File: config.mk
export PLATFORM = asap7
export DESIGN_NAME = fsm_core_scheduler
export DESIGN_NICKNAME = d
export VERILOG_FILES = /design/src/rtl/fsm_core_scheduler.sv
export SDC_FILE = /design/constraint.sdc
export NUM_CORES = 1
export LEC_CHECK = 0
export BUFFER_PORTS_ARGS = -buffer_cell BUFx4_ASAP7_75t_R
export CAP_MARGIN = 30
export CORE_ASPECT_RATIO = 0.9
export CORE_MARGIN = 1
export CORE_UTILIZATION = 54
export CORNER = TC
export DETAILED_ROUTE_END_ITERATION = 16
export HOLD_SLACK_MARGIN = 5.0
export PLACE_DENSITY = 0.88
export SLEW_MARGIN = 20
export SYNTH_ARGS = -nofsm -noshare
export SYNTH_HDL_FRONTEND = slang
export SYNTH_SLANG_ARGS = --single-unit
File: constraint.sdc
# times in ps, capacitances in fF
create_clock -name Clock -period 330 [get_ports Clock]
set_input_delay 49.5 -clock Clock [delete_from_list [all_inputs] [get_ports Clock]]
set_output_delay 49.5 -clock Clock [all_outputs]
set_load 2 [all_outputs]
File: src/rtl/fsm_core_scheduler.sv
// Round-robin scheduler sharing one 2-bit-input Moore FSM core between four requesters.
// Each grant pulses the core's reset, streams the winner's symbols and returns tagged responses.
module fsm_core_scheduler #(
    parameter logic [3:0] BURST_MAX = 4'd8,
    parameter logic [1:0] IDLE_SYM  = 2'b00
) (
    input  logic       Clock,
    input  logic       Reset,
    input  logic [3:0] Req,
    input  logic [7:0] Sym,
    output logic [3:0] Gnt,
    output logic [3:0] Ack,
    output logic       Resp_Valid,
    output logic       Resp,
    output logic [1:0] Resp_Id,
    output logic       Busy,
    output logic [1:0] Core_Data_In,
    output logic       Core_Reset,
    input  logic       Core_Data_Out,
    output logic [1:0] dbg_state
);

    typedef enum logic [1:0] {
        ST_IDLE  = 2'd0,
        ST_CLR   = 2'd1,
        ST_DRIVE = 2'd2
    } state_t;

    state_t     state_q, state_d;
    logic [1:0] win_q, win_d;
    logic [3:0] gnt_q, gnt_d;
    logic [1:0] ptr_q, ptr_d;
    logic [3:0] cnt_q, cnt_d;
    logic       core_rst_q, core_rst_d;
    logic       ack_dly_q, ack_dly_d;
    logic [1:0] id_dly_q, id_dly_d;
    logic       resp_valid_q, resp_valid_d;
    logic       resp_q, resp_d;
    logic [1:0] resp_id_q, resp_id_d;

    logic       arb_found;
    logic [1:0] arb_idx;
    logic [1:0] arb_probe;
    logic       req_w;
    logic [1:0] sym_w;
    logic       consume;
    logic       burst_done;

    // First requesting index at or after the rr pointer, wrapping 3 -> 0.
    always_comb begin
        arb_found = 1'b0;
        arb_idx   = ptr_q;
        arb_probe = ptr_q;
        for (int k = 0; k < 4; k++) begin
            arb_probe = ptr_q + 2'(k);
            if (!arb_found && Req[arb_probe]) begin
                arb_found = 1'b1;
                arb_idx   = arb_probe;
            end
        end
    end

    // Handshake: in DRIVE, Req[w] is the valid for Sym[w]; Ack[w] is its combinational
    // echo and marks that symbol consumed this cycle. Dropping Req[w] ends the grant.
    assign req_w      = Req[win_q];
    assign sym_w      = Sym[{win_q, 1'b0} +: 2];
    assign consume    = (state_q == ST_DRIVE) && req_w;
    assign burst_done = (cnt_q + 4'd1) == BURST_MAX;

    always_ff @(posedge Clock or negedge Reset) begin
        if (!Reset) begin
            state_q <= ST_IDLE;
        end else begin
            state_q <= state_d;
        end
    end

    always_comb begin
        state_d = state_q;
        case (state_q)
            ST_IDLE:  if (arb_found) state_d = ST_CLR;
            ST_CLR:   state_d = ST_DRIVE;
            ST_DRIVE: if (!req_w || burst_done) state_d = ST_IDLE;
            default:  state_d = ST_IDLE;
        endcase
    end

    always_comb begin
        win_d = win_q;
        gnt_d = gnt_q;
        ptr_d = ptr_q;
        cnt_d = cnt_q;
        case (state_q)
            ST_IDLE: begin
                if (arb_found) begin
                    win_d = arb_idx;
                    gnt_d = 4'b0001 << arb_idx;
                end
            end
            ST_CLR: cnt_d = '0;
            ST_DRIVE: begin
                if (consume) cnt_d = cnt_q + 4'd1;
                if (state_d == ST_IDLE) begin
                    gnt_d = '0;
                    ptr_d = win_q + 2'd1;
                end
            end
            default: gnt_d = '0;
        endcase
        core_rst_d = (state_d == ST_CLR);
    end

    always_comb begin
        Ack          = '0;
        Core_Data_In = IDLE_SYM;
        if (consume) begin
            Ack[win_q]   = 1'b1;
            Core_Data_In = sym_w;
        end
    end

    // The core answers one cycle after taking a symbol; capture that answer one cycle later.
    always_comb begin
        ack_dly_d    = consume;
        id_dly_d     = consume ? win_q : id_dly_q;
        resp_valid_d = ack_dly_q;
        resp_d       = ack_dly_q ? Core_Data_Out : resp_q;
        resp_id_d    = ack_dly_q ? id_dly_q : resp_id_q;
    end

    always_ff @(posedge Clock or negedge Reset) begin
        if (!Reset) begin
            win_q        <= '0;
            gnt_q        <= '0;
            ptr_q        <= '0;
            cnt_q        <= '0;
            core_rst_q   <= 1'b1;
            ack_dly_q    <= 1'b0;
            id_dly_q     <= '0;
            resp_valid_q <= 1'b0;
            resp_q       <= 1'b0;
            resp_id_q    <= '0;
        end else begin
            win_q        <= win_d;
            gnt_q        <= gnt_d;
            ptr_q        <= ptr_d;
            cnt_q        <= cnt_d;
            core_rst_q   <= core_rst_d;
            ack_dly_q    <= ack_dly_d;
            id_dly_q     <= id_dly_d;
            resp_valid_q <= resp_valid_d;
            resp_q       <= resp_d;
            resp_id_q    <= resp_id_d;
        end
    end

    assign Gnt        = gnt_q;
    assign Busy       = (state_q == ST_CLR) || (state_q == ST_DRIVE);
    assign Core_Reset = core_rst_q;
    assign Resp_Valid = resp_valid_q;
    assign Resp       = resp_q;
    assign Resp_Id    = resp_id_q;
    assign dbg_state  = state_q;

    a_gnt_onehot: assert property (@(posedge Clock) disable iff (!Reset) $onehot0(gnt_q));
    a_ack_in_gnt: assert property (@(posedge Clock) disable iff (!Reset) (Ack & ~gnt_q) == 4'b0000);

endmodule

Yosys cells after proc, flatten, opt, wreduce, memory -nomap -nowiden --
Index checks and enable logic that the tools add are counted.
Word-level totals: output and inout port bits 18, flip-flop bits (word level) 22, input port bits 15
Cells by class: equality and inequality tests 7, reductions and logical operators 18, order comparisons 6, $add $sub $neg 5, shift-type cells 2, bitwise operators 1, mux-type cells 29
Operators with widths (number):
- 4-bit two-way mux | 4
- 2-bit by 3-bit less-than comparator with 1-bit output, second input constant | 5
- 2-bit two-way mux | 6
- 4-bit one-hot mux with 3 select lines | 1
- 1-bit binary-select mux with 2-bit select | 5
- 1-bit two-way mux | 10
- 4-bit one-hot mux with 2 select lines | 1
- 8-bit by 4-bit indexed part select with 2-bit output | 1
- 2-bit one-hot mux with 3 select lines | 1
- 2-bit AND reduction | 3
- 1-bit logical AND | 5
- 2-bit by 1-bit adder with 2-bit output, second input constant | 2
- 2-bit adder, second input constant | 2
- 4-bit by 1-bit adder with 4-bit output, second input constant | 1
- 2-bit by 1-bit == test with 1-bit output, second input constant | 2
- 4-bit == test, second input constant | 1
- 1-bit logical NOT | 4
- 2-bit logical NOT | 2
- 2-bit != test, second input constant | 2
- 1-bit by 2-bit left shift with 4-bit output, first input constant | 1
- 3-bit AND reduction | 1
- 1-bit demux with 2-bit select | 1
- 2-bit == test, second input constant | 1
- 2-bit by 1-bit >= comparator with 1-bit output, second input constant | 1
- 4 further kinds | 5

Depth between registers and ports, before layout --
Gate-level depths: netlist of the first run.
depth after elaboration 17, mapped depth 8, depth with buffers taken out 6

Worst setup path after synthesis of the first run --
No wires, ideal clock.
kind flip-flop to output port, from register win_q[0], to output port Ack[0], cell stages (with the launch flop) 7, required time 280.5 ps, slack 25.9 ps, data arrival time 254.6 ps, path through DFFASRHQNx1 > OA211x2 > OR3x1 > BUFx6f > INVx5 > BUFx12f > AND3x1
RTL lines:
- start, declared | line 30 | logic [1:0] win_q, win_d;
- start signal, assigned | line 144 | win_q <= win_d;
- 1-bit binary-select mux with 2-bit select | line 65 | assign req_w = Req[win_q];
- 1-bit two-way mux (implied by the code) | line 65
- 1-bit logical AND | line 67 | assign consume = (state_q == ST_DRIVE) && req_w;
- named net ack_dly_d | line 35 | logic ack_dly_q, ack_dly_d;
- 4-bit two-way mux | line 116 | if (consume) begin
- end, declared | line 12 | output logic [3:0] Ack,
The timed path passes the listed nets, and every way through them passes these cells. The select of a mux whose other input is x is not followed.

Worst setup path after layout of the first run --
from register win_q[1], to output port Core_Data_In[0]
Between the ends: cells in the longest elaborated chain, start to end 4
RTL lines:
- 1-bit binary-select mux with 2-bit select | line 65
- 1-bit two-way mux (implied by the code) | line 65
- 1-bit logical AND | line 67
- 2-bit two-way mux (*) | line 116
- end, declared | line 17 | output logic [1:0] Core_Data_In,
Mark *: on every way between the ends. The rest lies on a longest branch, timed or not. The select of a mux whose other input is x is not followed.

==> results.sh, run 1 <==
export IMPL_rows=20
export IMPL_yosys_register_bits=22
export IMPL_start_util_pct=55.6
export IMPL_fill_cells=162
export IMPL_nets=212
export IMPL_skew_ps=4.50
export IMPL_core_um2=32.7
export IMPL_synth_area_leaders="DFFASRHQNx1 (46%), NAND2x1 (6.7%), INVx1 (4.8%), AND3x1 (4.3%), AO21x1 (4.3%)"
export IMPL_cp_top_family="flip-flops"
export IMPL_synth_area_um2=18.2
export IMPL_pwr_share_comb_pct=58.8
export IMPL_power_frac_clock_pct=9.3
export IMPL_crit_path_end_kind="output port"
export IMPL_power_leakage_nw=19.1
export IMPL_drc=0
export IMPL_area_delta_synth_final_pct=36.8
export IMPL_cts_root_buf="BUFx2"
export IMPL_irDropWorstVdd_mv=5.32
export IMPL_holdWs_ps=17.7
export IMPL_num_antenna_cells=0
export IMPL_final_cell_area_um2=24.8
export IMPL_drtAntennaViolNets=0
export IMPL_relSlewSlack_pct=81.5
export IMPL_hold_class="in -> async"
export IMPL_track_usage_pct=7.41
export IMPL_ctsHtreeMaxLevel=1
export IMPL_drv_cap=0
export IMPL_clockBufferDepth=2
export IMPL_dp_hpwl_um=273
export IMPL_syn_avg_cell_area_um2=0.140
export IMPL_crit_buf_inv=2
export IMPL_cts_inserted_buffers=3
export IMPL_dieArea_um2=60.8
export IMPL_grt_pass1_wl_um=592
export IMPL_drt_iter0_markers=57
export IMPL_period_share_pct=103
export IMPL_fmax_mhz=2930
export IMPL_yosysWarningCount=1
export IMPL_arrival_ps=292
export IMPL_yosysUniqueCellTypes=30
export IMPL_dieHeight_um=7.50
export IMPL_path_clk_slew_ps=37
export IMPL_fin_ws_ps=-11.2
export IMPL_yosys_area_top_type_share_pct=45.9
export IMPL_intPower_mw=0.286
export IMPL_place_area_um2=23.4
export IMPL_layout_drive_gt1_share_pct=39.8
export IMPL_fin_crit_ps=341
export IMPL_cp_required_ps=281
export IMPL_portBuffers=32
export IMPL_hold_viol_final=0
export IMPL_p_switching_mw=0.179
export IMPL_grt_pass1_vias=1363
export IMPL_violations="negative setup slack"
export IMPL_pin_count=33
export IMPL_crit_type="reg -> out"
export IMPL_vias_per_cell=5.98
export IMPL_switching_share_pct=38.4
export IMPL_route_vias_total=1411
export IMPL_wl_per_cell_um=1.49
export IMPL_syn_inst=130
export IMPL_tightest_slew_ps=59.1
export IMPL_timing_final_max_slew_violations=0
export IMPL_clock_latency_ps=48
export IMPL_power_density_nw_per_um2=18700
export IMPL_rsz0062_at_grt="yes"
export IMPL_status="complete, but fails checks"
export IMPL_gp_congestion=0.516
export IMPL_yosysTopAreaCell="DFFASRHQNx1"
export IMPL_seqPwrFrac_pct=31.9
export IMPL_fp_dieW_um=8.11
export IMPL_wirelength_um=351
export IMPL_critPathMaxFanout=5
export IMPL_setup_viol=6
export IMPL_cp_slowest_stage_delay_ps=83
export IMPL_cts_tree="done"
export IMPL_grt_overflow=0
export IMPL_cts_sinks=22
export IMPL_ys_seq_area_share_pct=45.9
export IMPL_grt_max_degree=23
export IMPL_cp_cell_sequence="BUFx3 -> AND2x4 -> AO21x1 -> OR2x6 -> OA211x2 -> BUFx6f"
export IMPL_first_pass_iters=3
export IMPL_critical_path_slowest_cell="DFFASRHQNx1"
export IMPL_start_kind="register"
repair_timing:
item	in CTS	in global routing
setup endpoints to repair	6	6
setup buffers	5	2
hold buffers	1	0
endpoints found under the hold margin	21	0
pin swaps	8	5
resized for setup	13	0
power groups by stage:
| stage | sequential, mW | combinational (mW) | clock, mW |
|---|---|---|---|
| after global routing | 0.150 | 0.285 | 0.0455 |
| after detailed placement | 0.151 | 0.245 | 0 |
| final | 0.148 | 0.273 | 0.0433 |
| after floorplan | 0.148 | 0.184 | 0 |
| after CTS | 0.148 | 0.267 | 0.0431 |
| after global placement | 0.149 | 0.241 | 0 |
kinds of logic after synthesis:
logic type / after synthesis / synth area share, %
xor+xnor: 1 / 0.884
other cells: 1 / 0.241
flops: 22 / 45.9
buf+inv: 28 / 9.56
compound gates: 34 / 21.2
simple gates: 44 / 22.2
metrics by stage:
stage / total power, mW / TNS, ps / setup WS [ps] / util [%] / cells
2_1_floorplan: 0.332 / 0 / 25.9 / - / 151
3_3_place_gp: 0.390 / 0 / 38.4 / 71.5 / 224
3_5_place_dp: 0.395 / 0 / 35.0 / 71.5 / 224
4_1_cts: 0.458 / -36.8 / -11.3 / 75.5 / 234
5_1_grt: 0.481 / -80.1 / -16.2 / 76.0 / 236
6_report: 0.465 / -46.9 / -11.2 / 76.0 / 236
path summary, 6_finish.rpt:
| kind | start | end | slack [ps] | depth (start not counted) |
|---|---|---|---|---|
| setup / recovery | win_q[1] | Core_Data_In[0] | -11 | 6 |
| hold / removal | Reset | Resp_Valid | 18 | 2 |
| setup reg to reg | win_q[1] | Gnt[0] | 53 | 7 |
| hold reg to reg | ack_dly_q | Resp_Valid | 60 | 1 |
| max in group asynchronous | Reset | Core_Reset | 274 | 2 |
| min in group Clock | Core_Data_Out | Resp | 22 | 2 |
cells in the mapped netlist:
cell type,count
AND2x2,7
AND3x1,9
AO21x1,9
AO221x1,1
AO222x2,1
AO22x1,3
AO32x1,5
AOI21x1,1
BUFx12f,1
BUFx3,1
BUFx6f,1
DFFASRHQNx1,22
INVx1,20
INVx2,3
INVx4,1
INVx5,1
NAND2x1,14
NAND3x1,1
NOR2x1,3
OA211x2,4
OA21x2,6
OA31x2,1
OAI21x1,3
OR2x2,1
OR2x4,2
OR3x1,5
OR4x1,1
OR4x2,1
TIEHIx1,1
XNOR2x2,1
flip-flops by register name, indices dropped and copies added, names as in the netlist:
signal      cells
win_q           2
Resp_Id         2
dbg_state       2
id_dly_q        2
ptr_q           2
Core_Reset      1
cnt_q           4
ack_dly_q       1
Resp_Valid      1
Gnt             4
Resp            1
area by class of cell:
cell class / count / area (µm²) / share of cell area, %
Tap cell: 40 / 1.17 / 4.70
Sequential cell: 22 / 8.34 / 33.6
Clock buffer: 4 / 0.394 / 1.59
Timing Repair Buffer: 44 / 4.45 / 17.9
Tie cell: 22 / 0.962 / 3.88
Multi-Input combinational cell: 79 / 8.27 / 33.3
Inverter: 25 / 1.25 / 5.05
placed cells by master (no fill, tap or decap), types with 2 or more instances in the layout:
cell type    count
BUFx4           26
DFFASRHQNx1     22
TIEHIx1         22
INVx1           19
NAND2x1         14
BUFx3           11
AO21x1           9
AND3x1           9
OA21x2           6
OR3x1            5
AND2x2           5
AO32x1           5
INVx2            4
OA211x2          4
BUFx2            4
BUFx4f           4
NOR2x1           3
OAI21x1          3
AO22x1           3
AND2x4           2
OR2x6            2
BUFx6f           2
per-layer routing:
metal	GRT usage [%]	wire length, µm	vias to the layer above
M1	-	-	546
M6	0	0	0
M3	16.1	183	94
M7	0	0	-
M4	2.78	36	13
M5	2.55	8	0
M2	14.8	122	758
(Power assumes the default switching activity.)
==> run 2, diff against run 1 <==
--- a/config.mk
+++ b/config.mk
@@ -14,7 +14,6 @@
 export DETAILED_ROUTE_END_ITERATION = 16
 export HOLD_SLACK_MARGIN = 5.0
 export PLACE_DENSITY = 0.88
-export SLEW_MARGIN = 20
 export SYNTH_ARGS = -nofsm -noshare
 export SYNTH_HDL_FRONTEND = slang
 export SYNTH_SLANG_ARGS = --single-unit
==> constraint.sdc (replaced) <==
# times in ps, capacitances in fF
create_clock -name Clock -period 330 [get_ports Clock]
set_input_delay 49.5 -clock Clock [delete_from_list [all_inputs] [get_ports Clock]]
set_output_delay 49.5 -clock Clock [all_outputs]
set_load 0.5 [all_outputs]
==> results.sh, run 2 (same netlist as run 1, synthesis figures left out) <==
export IMPL_status="complete, but fails checks"
export IMPL_violations="negative setup slack"
export IMPL_power_density_nw_per_um2=17800
export IMPL_rsz0062_at_grt="yes"
export IMPL_dieHeight_um=7.50
export IMPL_first_pass_iters=2
export IMPL_grt_pass1_wl_um=595
export IMPL_fin_util_pct=75.7
export IMPL_start_util_pct=55.6
export IMPL_crit_buf_inv=2
export IMPL_timing_final_max_slew_violations=0
export IMPL_core_um2=32.7
export IMPL_layout_drive_gt1_share_pct=39.3
export IMPL_mostFrequentLayoutCells="BUFx4 (26), DFFASRHQNx1 (22), TIEHIx1 (22)"
export IMPL_crit_type="reg -> out"
export IMPL_tightest_slew_ps=61.6
export IMPL_nets=212
export IMPL_period_share_pct=104
export IMPL_critical_path_slowest_cell="DFFASRHQNx1"
export IMPL_irDropWorstVdd_mv=4.70
export IMPL_place_area_um2=23.3
export IMPL_power_leakage_nw=19.1
export IMPL_r2r_start="win_q[1]"
export IMPL_area_delta_synth_final_pct=36.1
export IMPL_cp_startpoint="win_q[1]"
export IMPL_pin_count=33
export IMPL_layout_commonest_cell="BUFx4"
export IMPL_dieArea_um2=60.8
export IMPL_path_clk_slew_ps=40
export IMPL_fin_crit_ps=342
export IMPL_wirelength_um=363
export IMPL_dp_hpwl_um=273
export IMPL_grt_overflow=0
export IMPL_ctsHtreeMaxLevel=1
export IMPL_hold_class="in -> async"
export IMPL_cp_top_family="simple AND/OR/NAND/NOR gates"
export IMPL_critPathMaxFanout=7
export IMPL_cts_tree="done"
export IMPL_cts_root_buf="BUFx2"
export IMPL_route_vias_total=1400
export IMPL_drc=0
export IMPL_gp_congestion=0.525
export IMPL_wl_per_cell_um=1.54
export IMPL_drtAntennaViolNets=0
export IMPL_power_mw=0.439
export IMPL_fp_dieW_um=8.11
export IMPL_fmax_mhz=2920
export IMPL_cp_required_ps=281
export IMPL_cts_sinks=22
export IMPL_final_cell_area_um2=24.7
export IMPL_grt_pass1_vias=1368
export IMPL_relSlewSlack_pct=80.7
export IMPL_cts_inserted_buffers=3
export IMPL_track_usage_pct=7.50
export IMPL_fin_ws_ps=-12.1
export IMPL_start_kind="register"
export IMPL_clockBufferDepth=2
export IMPL_arrival_ps=293
export IMPL_grt_busiest_layer="M3"
export IMPL_multi_input_area_um2=8.27
export IMPL_register_area_um2=8.34
export IMPL_skew_ps=4.87
export IMPL_vias_per_cell=5.93
export IMPL_crit_path_end_kind="output port"
export IMPL_rows=20
export IMPL_fill_cells=162
export IMPL_cp_slowest_stage_delay_ps=84
export IMPL_reg2reg_depth=8
export IMPL_cp_cell_sequence="NAND2x1 -> OA211x2 -> OR3x1 -> INVx5 -> AND3x1 -> BUFx4f"
export IMPL_portBuffers=32
export IMPL_use_m3_pct=16.0
export IMPL_drv_cap=0
export IMPL_worst_r2r_endpoint="cnt_q[1]"
export IMPL_drt_iter0_markers=45
export IMPL_grt_max_degree=23
export IMPL_hold_viol_final=0
export IMPL_r2r_slack_ps=37
export IMPL_setup_viol=6
export IMPL_num_antenna_cells=0
export IMPL_grt_util_m4_pct=2.71
export IMPL_clock_latency_ps=49
export IMPL_use_m2_pct=15.2
-- run 2: cell types whose count changed in the layout (fill, tap and decap cells not counted), sizes merged --
cell	change
INV	+1
BUF	-1
-- run 2: through the flow --
| step | TNS [ps] | hold slack [ps] | instances | setup slack, ps |
|---|---|---|---|---|
| finish | -67.3 | 16.2 | 236 | -12.1 |
| global route | -130 | 15.1 | 236 | -22.8 |
| CTS | -68.7 | 16.9 | 234 | -12.2 |
| detailed placement | 0 | 61.2 | 223 | 28.8 |
| global placement | 0 | 61.0 | 223 | 35.8 |
| floorplan | 0 | 22.8 | 151 | 30.9 |
-- run 2: layout make-up --
cell class	instances	share of cell area, %
inverter	25	5.01
sequential	22	33.7
tie	22	3.89
multi-input combinational	79	33.5
timing repair buffer	44	18.0
clock buffer	3	0.885
clock inverter	1	0.295
tap	40	4.72
-- run 2: worst reg2reg max path: cells and delay by family, from the launching register on --
family,cells,stage delay (ps)
DFF,1,84
buffers and inverters,3,56
AOI/OAI and AO/OA,1,41
and+or+nand+nor,4,98
-- run 2: per-layer routing --
layer  vias up  part of all wire (%)  wire length (µm)
M7           -                     0                 0
M6           0                     0                 0
M4          14                   9.6                35
M2         750                    35               127
M1         546                     -                 -
M3          90                    52               187
M5           0                   3.6                13
-- run 2: worst max path at each step --
stage,depth (start not counted),slack (ps),to
5_1_grt,6,-23,Ack[3]
6_report,6,-12,Ack[3]
3_3_place_gp,6,36,Core_Data_In[1]
2_1_floorplan,6,31,Core_Data_In[0]
4_1_cts,6,-12,Core_Data_In[1]
3_5_place_dp,6,29,Core_Data_In[1]
-- run 2: what timing repair did --
action	4_1_cts	5_1_grt
setup buffers	6	2
gates cloned	0	0
resized for setup	11	1
pin swaps	12	7
hold buffers	1	0
endpoints found under the hold margin	21	0
endpoints found under the setup margin	6	6
-- run 2: where the power goes --
group / switching, mW / internal (mW)
clock: 0.0250 / 0.0107
sequential: 0.0292 / 0.119
combinational: 0.110 / 0.146
==> run 3, diff against run 2 <==
--- a/config.mk
+++ b/config.mk
@@ -11,9 +11,10 @@
 export CORE_MARGIN = 1
 export CORE_UTILIZATION = 54
 export CORNER = TC
+export CTS_BUF_LIST = BUFx16f_ASAP7_75t_R
 export DETAILED_ROUTE_END_ITERATION = 16
 export HOLD_SLACK_MARGIN = 5.0
-export PLACE_DENSITY = 0.88
+export PLACE_DENSITY = 0.81
 export SYNTH_ARGS = -nofsm -noshare
 export SYNTH_HDL_FRONTEND = slang
 export SYNTH_SLANG_ARGS = --single-unit
==> results.sh, run 3 (same netlist as run 1, synthesis figures left out) <==
export IMPL_cp_cell_sequence="BUFx3 -> AND2x4 -> AO21x1 -> OR2x4 -> OA211x2 -> BUFx4f"
export IMPL_path_clk_slew_ps=10
export IMPL_status="completed"
export IMPL_grt_max_degree=23
export IMPL_grt_overflow=0
export IMPL_dp_slack_ps=36.0
export IMPL_period_share_pct=98.5
export IMPL_drtAntennaViolNets=0
export IMPL_drc=0
export IMPL_portBuffers=32
export IMPL_dieHeight_um=7.50
export IMPL_grt_util_m4_pct=3.32
export IMPL_hold_class="in -> async"
export IMPL_rows=20
export IMPL_fmax_mhz=3080
export IMPL_vias_per_cell=5.99
export IMPL_cts_inserted_buffers=3
export IMPL_wl_per_cell_um=1.53
export IMPL_fin_ws_ps=4.96
export IMPL_m3WireLength_um=184
export IMPL_fill_cells=161
export IMPL_first_pass_iters=3
export IMPL_grt_pass1_vias=1358
export IMPL_route_vias_total=1401
export IMPL_cts_root_buf="BUFx16f"
export IMPL_pin_count=33
export IMPL_place_area_um2=23.4
export IMPL_area_delta_synth_final_pct=38.5
export IMPL_crit_type="reg -> out"
export IMPL_power_density_nw_per_um2=19600
export IMPL_core_um2=32.7
export IMPL_timing_final_max_slew_violations=0
export IMPL_clock_latency_ps=36
export IMPL_m4WireLength_um=43
export IMPL_m2_length_um=117
export IMPL_layout_commonest_cell="BUFx4"
export IMPL_cp_top_family="flip-flops"
export IMPL_drv_cap=0
export IMPL_tightest_slew_ps=60.6
export IMPL_fp_dieW_um=8.11
export IMPL_drt_iter0_markers=37
export IMPL_register_area_um2=8.34
export IMPL_critPathMaxFanout=5
export IMPL_irDropWorstVdd_mv=6.62
export IMPL_nets=210
export IMPL_track_usage_pct=7.57
export IMPL_cp_slowest_stage_delay_ps=76
export IMPL_wirelength_um=359
export IMPL_skew_ps=1.79
export IMPL_final_cell_area_um2=25.1
export IMPL_use_m3_pct=16.0
export IMPL_use_m2_pct=14.7
export IMPL_layout_drive_gt1_share_pct=38.7
export IMPL_setup_viol=0
export IMPL_clockBufferDepth=2
export IMPL_hold_viol_final=0
export IMPL_power_leakage_nw=19.8
export IMPL_crit_buf_inv=2
export IMPL_dp_hpwl_um=281
export IMPL_cts_sinks=22
export IMPL_grt_pass1_wl_um=596
export IMPL_gp_congestion=0.519
export IMPL_fin_crit_ps=325
export IMPL_mostFrequentLayoutCells="BUFx4 (30), DFFASRHQNx1 (22), TIEHIx1 (22)"
export IMPL_cts_hold_buf=0
export IMPL_num_antenna_cells=0
export IMPL_arrival_ps=276
export IMPL_start_kind="register"
export IMPL_crit_path_end_kind="output port"
export IMPL_grt_busiest_layer="M3"
export IMPL_ctsHtreeMaxLevel=1
export IMPL_start_util_pct=55.6
export IMPL_critical_path_slowest_cell="DFFASRHQNx1"
export IMPL_dieArea_um2=60.8
export IMPL_relSlewSlack_pct=81.1
export IMPL_multi_input_area_um2=8.21
export IMPL_cts_tree="done"
export IMPL_cp_required_ps=281
[run 3: worst register-to-register path, stage delays in order, from the launching register on]
cell and delay, ps:
DFFASRHQNx1 74, NAND2x1 13, OA211x2 41, OR3x1 43, INVx5 16, BUFx3 22
AND3x1 25, OR3x1 17
[run 3: final timing paths]
| check | from | to | slack [ps] | depth (start not counted) |
|---|---|---|---|---|
| setup / recovery | win_q[1] | Core_Data_In[1] | 5 | 6 |
| hold / removal | Reset | Resp | 23 | 1 |
| setup reg to reg | win_q[1] | cnt_q[1] | 62 | 7 |
| hold reg to reg | ack_dly_q | Resp_Valid | 65 | 1 |
| max in group asynchronous | Reset | Core_Reset | 273 | 1 |
| min in group Clock | Core_Data_Out | Resp | 42 | 2 |
[run 3: report_power, final]
part / total [mW] / switching, mW / internal, mW
combinational: 0.250 / 0.108 / 0.142
sequential: 0.150 / 0.0293 / 0.120
clock: 0.0931 / 0.0293 / 0.0638
total: 0.493 / 0.167 / 0.326
[run 3: stage by stage]
stage          hold WS (ps)  util [%]  instances  power [mW]  TNS (ps)
2_1_floorplan          22.8         -        151       0.318         0
3_3_place_gp           61.1      71.5        224       0.376         0
3_5_place_dp           61.0      71.5        224       0.382         0
4_1_cts                23.4      75.7        232       0.484         0
5_1_grt                23.0      77.0        234       0.509     -1.89
6_report               23.2      77.0        234       0.493         0
[run 3: what timing repair did]
action / in CTS / in global routing
gates resized for setup: 0 / 6
setup buffers: 4 / 2
endpoints found under the setup margin: 3 / 6
endpoints found under the hold margin: 0 / 0
pin swaps: 1 / 7
[run 3: cell type report]
cell class | count | area share (%)
Tap cell | 40 | 4.64
Clock inverter | 1 | 0.232
Sequential cell | 22 | 33.2
Tie cell | 22 | 3.83
Inverter | 25 | 4.93
Multi-Input combinational cell | 79 | 32.7
Clock buffer | 3 | 3.83
Timing Repair Buffer | 42 | 16.7
[run 3: per-layer routing]
| layer | part of all wire, % | vias up |
|---|---|---|
| M1 | - | 542 |
| M2 | 33 | 758 |
| M3 | 51 | 87 |
| M4 | 12 | 14 |
| M5 | 3.6 | 0 |
| M6 | 0 | 0 |
| M7 | 0 | - |
